===== config.mk =====
export PLATFORM = ihp-sg13g2
export DESIGN_NAME = pattern_generator_param
export DESIGN_NICKNAME = d
export VERILOG_FILES = /design/src/rtl/pattern_generator_param.sv
export SDC_FILE = /design/constraint.sdc
export NUM_CORES = 1
export LEC_CHECK = 0
export ABC_CLOCK_PERIOD_IN_PS = 2100
export CAP_MARGIN = 30
export CORE_MARGIN = 20
export CORE_UTILIZATION = 35
export CTS_BUF_LIST = sg13g2_buf_8
export DETAILED_ROUTE_END_ITERATION = 16
export DONT_BUFFER_PORTS = 1
export PLACE_DENSITY = 0.62
export SLEW_MARGIN = 20
export SYNTH_ARGS = -nofsm -noshare
export SYNTH_HDL_FRONTEND = slang
export SYNTH_SLANG_ARGS = --single-unit
export TNS_END_PERCENT = 100

===== constraint.sdc =====
create_clock -name CLK -period 2.1 [get_ports CLK]
set_input_delay 0.21 -clock CLK [delete_from_list [all_inputs] [get_ports CLK]]
set_output_delay 0.21 -clock CLK [all_outputs]
set_load 0.02 [all_outputs]

===== src/rtl/pattern_generator_param.sv =====
// pattern_generator_param: parametrised valid/ready test-pattern source with
// up-counter, PRBS7/15/31, memory playback and walking-one generators.
module pattern_generator_param #(
    parameter int WIDTH  = 16,
    parameter int DEPTH  = 16,
    parameter int ADDR_W = 4
) (
    input  logic              CLK,
    input  logic              CLEAR,
    input  logic              en,
    input  logic [1:0]        mode,
    input  logic [1:0]        prbs_sel,
    input  logic              seed_load,
    input  logic [30:0]       seed,
    input  logic              wr_en,
    input  logic [ADDR_W-1:0] wr_addr,
    input  logic [WIDTH-1:0]  wr_data,
    input  logic [ADDR_W:0]   len,
    input  logic              loop,
    input  logic              out_ready,
    output logic              out_valid,
    output logic [WIDTH-1:0]  out_data,
    output logic              period,
    output logic              done
);
    logic [WIDTH-1:0]  cnt_q, cnt_d, w_q, w_d, prbs_w;
    logic [30:0]       s_q, s_d, s_mask, s_fix, s_adv, seed_m;
    logic [ADDR_W-1:0] ptr_q, ptr_d;
    logic              done_q, done_d, period_q, period_d;
    logic              xfer, fb, p_last, p_over;
    logic [WIDTH-1:0]  mem_q [DEPTH];

    always_comb begin
        s_mask = prbs_sel == 2'd0 ? 31'h0000_007F : prbs_sel == 2'd1 ? 31'h0000_7FFF : 31'h7FFF_FFFF;
        // a state that masks to zero would lock the LFSR, so it is forced to 1
        s_fix  = (s_q & s_mask) == 31'd0 ? 31'd1 : s_q & s_mask;
        seed_m = (seed & s_mask) == 31'd0 ? 31'd1 : seed & s_mask;
        fb     = prbs_sel == 2'd0 ? s_fix[6] ^ s_fix[5] : prbs_sel == 2'd1 ? s_fix[14] ^ s_fix[13] : s_fix[30] ^ s_fix[27];
        s_adv  = {s_fix[29:0], fb} & s_mask;
        prbs_w = s_q[WIDTH-1:0] & s_mask[WIDTH-1:0];
        p_last = {1'b0, ptr_q} == len - (ADDR_W+1)'(1);
        p_over = {1'b0, ptr_q} >= len;
        out_valid = en & ~(mode == 2'd2 & (done_q | len == '0));
        xfer      = out_valid & out_ready;
        out_data  = !out_valid ? '0 : mode == 2'd0 ? cnt_q : mode == 2'd1 ? prbs_w : mode == 2'd2 ? mem_q[ptr_q] : w_q;
        cnt_d    = cnt_q;
        s_d      = s_fix;
        ptr_d    = ptr_q;
        done_d   = done_q;
        w_d      = w_q;
        period_d = 1'b0;
        if (xfer && mode == 2'd0) begin
            cnt_d    = cnt_q + WIDTH'(1);
            period_d = &cnt_q;
        end
        if (xfer && mode == 2'd1 && !seed_load) begin
            s_d      = s_adv;
            period_d = s_adv == 31'd1;
        end
        if (seed_load)
            s_d = seed_m;
        if (xfer && mode == 2'd2) begin
            ptr_d    = (p_last || p_over) ? (loop ? '0 : ptr_q) : ptr_q + ADDR_W'(1);
            done_d   = (p_last || p_over) & ~loop;
            period_d = p_last;
        end
        if (xfer && mode == 2'd3) begin
            w_d      = {w_q[WIDTH-2:0], w_q[WIDTH-1]};
            period_d = w_q[WIDTH-1];
        end
    end

    always_ff @(posedge CLK) begin
        if (CLEAR) begin
            cnt_q    <= '0;
            s_q      <= 31'd1;
            ptr_q    <= '0;
            done_q   <= 1'b0;
            w_q      <= WIDTH'(1);
            period_q <= 1'b0;
        end else begin
            cnt_q    <= cnt_d;
            s_q      <= s_d;
            ptr_q    <= ptr_d;
            done_q   <= done_d;
            w_q      <= w_d;
            period_q <= period_d;
        end
    end

    // playback memory is not reset, so its contents survive CLEAR
    always_ff @(posedge CLK) begin
        if (wr_en)
            mem_q[wr_addr] <= wr_data;
    end

    assign period = period_q;
    assign done   = done_q;
endmodule


==> flow_summary.ini, run 1 <==
[floorplan]
rows = 76
taps = 0
die-height_um = 332
core_area_um2 = 83800
start_util = 0.356
dieArea_um2 = 110000
die_w_um = 332
ios = 86

[clock_tree]
cts.sinks = 329
clk_pin_slew_ns = 0.03
clockBufferDepth = 3
cts-htree-levels = 3
clock-root-buffer = buf_8
clk_latency_ns = 0.31
cts-buffers-inserted = 51
cts_tree = done

[drt]
routed_via_density = 6.15
final_antenna_net_count = 0
dr_wl_metal4_um = 1330
drcViolationCount = 0
drtPass1Iterations = 4
wl_metal3_um = 26600
drt_wl_total_um = 58300
drt-metal2-wl_um = 30400
num_vias = 10343
drtIter0Drc = 486
avgRoutedWirePerCell_um = 34.6

[worst_setup_path]
cp-start-kind = flop
critPathKind = flop to primary output
crit_path_max_fanout = 8
endpoint_kind = primary output
crit_path_max_incr_delay_ns = 0.32
cp.arrival_ns = 1.81
crit_chain = buf_8, buf_8, buf_16, mux4_1, mux2_1, a221oi_1, nor3_1, buf_2
worstPathRequired_ns = 1.89
cp_common_cell = buf_8
cp_slowest_cell = a221oi_1
r2r_start = cnt_q[1]$_SDFFE_PP0P_

[global_routing]
antenna_found_initial = 0
grt_pass1_vias = 11101
overflow = 0
grt_first_pass_wirelength_um = 85400
grt_max_degree = 40
grt_usage = 0.0672

[placement]
port_buffers = 0
placed_cells = 1583
hpwl_um = 42900
gp_congestion = 0.551
placed_cell_area_um2 = 32100

[sta]
rsz0062_at_grt = false
tightest_slew_ns = 0.750
fin_crit_ns = 2.02
hold_viol_final = 0
fin_setup_tns_ns = 0
drv_fanout = 0
slew_viol_final = 0
finalCritPeriodShare = 0.961
finClkSkew_ns = 0.00820
timing.fmax_ghz = 0.495
setup_violations = 0
slew_headroom = 0.701

[pwr]
ir_drop_v = 0.00742
pwr_density_cell_nw_per_um2 = 485
p_leak_nw = 3310
p_total_mw = 16.5

[synthesis]
avgSynthCellArea_um2 = 23.5
synth_area_um2 = 29900
synth.distinct_cells = 36
synth-seq-cells = 329
yosysSeqAreaShare = 0.539
yosysWarnings = 1
synth_cells = 1274

[layout]
areaGrowthSynthToFinish_pct = 14.2
drive_above_1_share = 0.0725
final_net_count = 1744
antennaDiodeCount = 0
post_layout_nonfiller_instances = 1683
fin_area_um2 = 34100

[outcome]
status = completed

[min_path]
holdCritPathClass = input pin to flop
hp-start = CLEAR

[run]
maxCapViolations = 0
-- worst max-delay path, delay by kind of cell, from the launching register on --
family / cells / cell delay [ns]
multiplexers: 2 / 0.35
AO/OA/AOI/OAI: 1 / 0.32
flip-flops: 1 / 0.24
AND/OR/NAND/NOR: 1 / 0.16
buffers and inverters: 4 / 0.43
-- logic make-up (layout without fill, tap and decap cells) --
family | after synthesis | count (layout) | synth area share
AOI/OAI and AO/OA | 109 | 109 | 0.0361
xor gates and xnor gates | 22 | 22 | 0.0107
buffers and inverters | 141 | 222 | 0.0461
DFF | 329 | 329 | 0.539
muxes | 377 | 377 | 0.282
other | 1 | 329 | 0.000243
and+or+nand+nor | 295 | 295 | 0.0859
-- area by class of cell --
class                      count  area (um2)
clock buffer                  57        1340
clock inverter                 2        23.6
fill                        4899       49700
inverter                      14        78.0
multi-input combinational    803       12400
sequential                   329       16100
tie                          329        2390
timing repair buffer         149        1760
-- registers in the layout (all words and copies together) (netlist names), named ones only --
name,cells
cnt_q,16
done,1
mem_q,256
period,1
ptr_q,4
s_q,31
w_q,16
-- worst paths after layout --
kind	endpoint	slack (ns)	depth (start not counted)
setup / recovery	out_data[9]	0.08	8
hold / removal	w_q[0]$_SDFFE_PP1P_	0.02	1
setup reg to reg	cnt_q[12]$_SDFFE_PP0P_	0.52	6
hold reg to reg	mem_q[12][10]$_DFFE_PP_	0.32	1
-- cell usage in the layout, fill, tap and decap left out, types with 6 or more instances in the layout --
cell type and instances:
nand4_1 8, mux2_1 298, nor2_1 48, buf_1 72, nor4_1 14, tiehi 329
mux4_1 79, nand3b_1 7, nand3_1 29, and2_1 14, or2_1 6, nor3_1 19
buf_2 19, nand2_1 99, xor2_1 7, nand2b_1 9, o21ai_1 27, buf_8 71
inv_1 14, buf_4 9, nor2b_1 21, xnor2_1 15, a221oi_1 11, dlygate4sd3_1 34
a21oi_1 64, dfrbpq_1 326, nor3_2 6
-- cells in the mapped netlist (all sizes together) --
cell / instances / area, um2
inv: 14 / 78.0
xor2: 7 / 102
nor2: 52 / 385
nand4: 8 / 87.1
or2: 6 / 54.4
nor2b: 21 / 191
mux2: 298 / 5410
xnor2: 15 / 218
nand3: 29 / 263
and3: 1 / 12.7
nor3: 25 / 256
nor4: 16 / 196
a21o: 5 / 63.5
nand2: 101 / 740
or3: 2 / 25.4
dfrbpq: 329 / 16100
o21ai: 27 / 245
nand3b: 7 / 88.9
buf: 127 / 1300
and2: 14 / 127
a21oi: 66 / 610
or4: 3 / 43.5
tiehi: 1 / 7.26
nand2b: 10 / 96.2
a221oi: 11 / 160
mux4: 79 / 3010
-- stage by stage --
| step | hold WS, ns | util | worst slack (ns) |
|---|---|---|---|
| finish | 0.0237 | 0.407 | 0.0814 |
| global route | 0.000345 | 0.407 | 0.00560 |
| CTS | 0.000260 | 0.403 | 0.00403 |
| detailed placement | 0.298 | 0.383 | 0.212 |
| global placement | 0.295 | 0.383 | 0.142 |
| floorplan | 0.283 | - | 0.761 |
-- timing repair --
action	in CTS	in global routing
setup endpoints to repair	6	9
hold buffers	22	12
pin swaps	2	3
gates resized for setup	4	11
setup buffers	0	2
endpoints found under the hold margin	41	16
-- report_power, final --
part / switching [mW] / internal, mW
Combinational: 0.853 / 1.62
Sequential: 0.463 / 9.97
Clock: 1.62 / 2.01
-- metal layers --
layer,share of wire,up-vias,track usage
Metal1,-,5407,-
Metal4,0.023,2,0.00157
Metal3,0.46,154,0.110
Metal2,0.52,4780,0.162
Metal5,0.00050,-,0
Power figures use the tool's default switching activity.
==> run 2: changes to the inputs <==
--- a/config.mk
+++ b/config.mk
@@ -7,11 +7,14 @@
 export LEC_CHECK = 0
 export ABC_CLOCK_PERIOD_IN_PS = 2100
 export CAP_MARGIN = 30
+export CORE_ASPECT_RATIO = 0.75
 export CORE_MARGIN = 20
 export CORE_UTILIZATION = 35
 export CTS_BUF_LIST = sg13g2_buf_8
+export CTS_CLUSTER_SIZE = 8
 export DETAILED_ROUTE_END_ITERATION = 16
 export DONT_BUFFER_PORTS = 1
+export GPL_TIMING_DRIVEN = 1
 export PLACE_DENSITY = 0.62
 export SLEW_MARGIN = 20
 export SYNTH_ARGS = -nofsm -noshare
==> run 2 against run 1 <==
Clock skew rose by 0.00053 ns. Critical path depth shrank 1. Global-route usage is 0.051 points higher. Largest cell class unchanged. Clock-buffer cell count up 2. Critical path type unchanged. Sequential power is essentially flat. Highest routed layer is now Metal4. Die area increased by 0.22%. Cell count grew 0.89%. Register-to-register slack improved by 0.23 ns. Critical endpoint is now out_data[11]. Largest power group unchanged. Power rose by 0.34%. Via count grew 0.45%. The flow now finishes with violations (fanout limit). Sequential share of layout area is essentially flat.
==> flow_summary.ini, run 2 (synthesis gave the netlist of run 1 again) <==
[global_routing]
grt_usage = 0.0677
grt_first_pass_wirelength_um = 85400
overflow = 0
antenna_found_initial = 0
grt_pass1_vias = 11022
grt_max_degree = 40

[drt]
drcViolationCount = 0
num_vias = 10390
drt_wl_total_um = 59000
avgRoutedWirePerCell_um = 34.8
drtPass1Iterations = 5
dr_wl_metal4_um = 999
wl_metal3_um = 27700
drtIter0Drc = 492
final_antenna_net_count = 0
routed_via_density = 6.12
drt-metal2-wl_um = 30300

[floorplan]
start_util = 0.355
die_w_um = 377
dieArea_um2 = 111000
taps = 0
rows = 66
core_area_um2 = 84100
die-height_um = 293
ios = 86

[layout]
fin_area_um2 = 34100
seqCellArea_um2 = 16100
nFillCells = 4951
drive_above_1_share = 0.0648
largest_register = mem_q
final_net_count = 1758
areaGrowthSynthToFinish_pct = 14.3
multiInputGateArea_um2 = 12400
post_layout_nonfiller_instances = 1698
largest_reg_flops = 256
antennaDiodeCount = 0
layout_commonest_cell = tiehi
reg_top3 = mem_q (256), s_q (31)
mostFrequentLayoutCells = tiehi, dfrbpq_1, mux2_1

[outcome]
status = finished, violations left
violations = fanout limit

[sta]
timing.fmax_ghz = 0.507
slew_viol_final = 0
rsz0062_at_grt = false
whs_ns = 0.0247
finalCritPeriodShare = 0.939
fin_setup_tns_ns = 0
fin_crit_ns = 1.97
hold_viol_final = 0
slew_headroom = 0.777
tightest_slew_ns = 0.560
setup_violations = 0
drv_fanout = 1
finClkSkew_ns = 0.00874

[worst_setup_path]
crit_path_max_incr_delay_ns = 0.24
worstPathRequired_ns = 1.89
r2r_start = cnt_q[1]$_SDFFE_PP0P_
ff2ff_setup_slack_ns = 0.75
cp_slowest_cell = dfrbpq_1
r2r_end = cnt_q[15]$_SDFFE_PP0P_
critPathKind = flop to primary output
cp-start-kind = flop
cp.arrival_ns = 1.76
crit_path_max_fanout = 8
endpoint_kind = primary output
crit_chain = buf_2, buf_4, mux4_1, mux2_1, a221oi_1, nor3_1, buf_2
crit_buf_inv = 3
worstRegToRegCells = 6
crit_family = buffers and inverters
cp_common_cell = buf_2

[clock_tree]
cts_setup_buffers = 0
clk_latency_ns = 0.31
clockBufferDepth = 3
cts-htree-levels = 3
clock-root-buffer = buf_8
clk_pin_slew_ns = 0.03
cts_tree = done
cts-buffers-inserted = 51
cts.sinks = 329

[pwr]
p_leak_nw = 3320
ir_drop_v = 0.00644
pwr_density_cell_nw_per_um2 = 486
p_total_mw = 16.6

[min_path]
holdCritPathClass = input pin to flop
hp-start = seed_load
min_delay_path_depth = 2
whs_endpoint = s_q[24]$_SDFF_PP0_

[placement]
placed_cell_area_um2 = 31800
port_buffers = 0
hpwl_um = 43000
placed_cells = 1580
gp_congestion = 0.480

[run]
maxCapViolations = 0
[run 2: cell count changes in the layout (fill, tap and decap cells not counted), moves of 2 or more]
cell           previous run  this run
dlygate4sd3_1            34        52
buf_8                    71        60
buf_1                    72        79
buf_2                    19        25
buf_4                     9         6
nor2_1                   48        50
nor2_2                    4         2
[run 2: worst reg2reg max path: cells and delay by family, from the launching register on]
family / cells / stage delay [ns]
and+or+nand+nor: 5 / 0.90
DFF: 1 / 0.21
xor gates and xnor gates: 1 / 0.11
[run 2: worst max path at each step]
stage | cells after the start | start | slack, ns | end
finish | 7 | flop | 0.13 | out_data[11]
floorplan | 6 | flop | 0.76 | out_data[7]
global placement | 5 | flop | 0.39 | out_data[14]
CTS | 6 | flop | 0.008 | out_data[4]
global route | 7 | flop | 0.02 | out_data[11]
detailed placement | 6 | flop | 0.37 | out_data[4]
[run 2: report_power, final]
group | switching, mW | total (mW) | internal (mW)
registers | 0.466 | 10.4 | 9.97
logic | 0.891 | 2.47 | 1.58
clock network | 1.62 | 3.69 | 2.07
[run 2: repair_timing]
action,in CTS,in global routing
hold buffers,35,17
endpoints found under the hold margin,68,21
setup endpoints to repair,0,13
resized for setup,0,13
[run 2: layout make-up]
| class | instances | area share |
|---|---|---|
| sequential | 329 | 0.472 |
| multi-input combinational | 803 | 0.363 |
| tie | 329 | 0.0699 |
| timing repair buffer | 163 | 0.0515 |
| clock buffer | 59 | 0.0408 |
| inverter | 14 | 0.00229 |
| clock inverter | 1 | 0.000159 |
[run 2: layer usage]
layer | track usage | part of all wire | vias up
Metal1 | - | - | 5430
Metal5 | 0 | 0 | -
Metal4 | 0.00112 | 0.017 | 0
Metal2 | 0.159 | 0.51 | 4818
Metal3 | 0.115 | 0.47 | 142
[run 2: per-stage QoR]
step	setup WS [ns]	utilization
6_report	0.127	0.406
5_1_grt	0.0161	0.406
4_1_cts	0.00847	0.402
3_5_place_dp	0.374	0.378
3_3_place_gp	0.386	0.378
2_1_floorplan	0.761	-
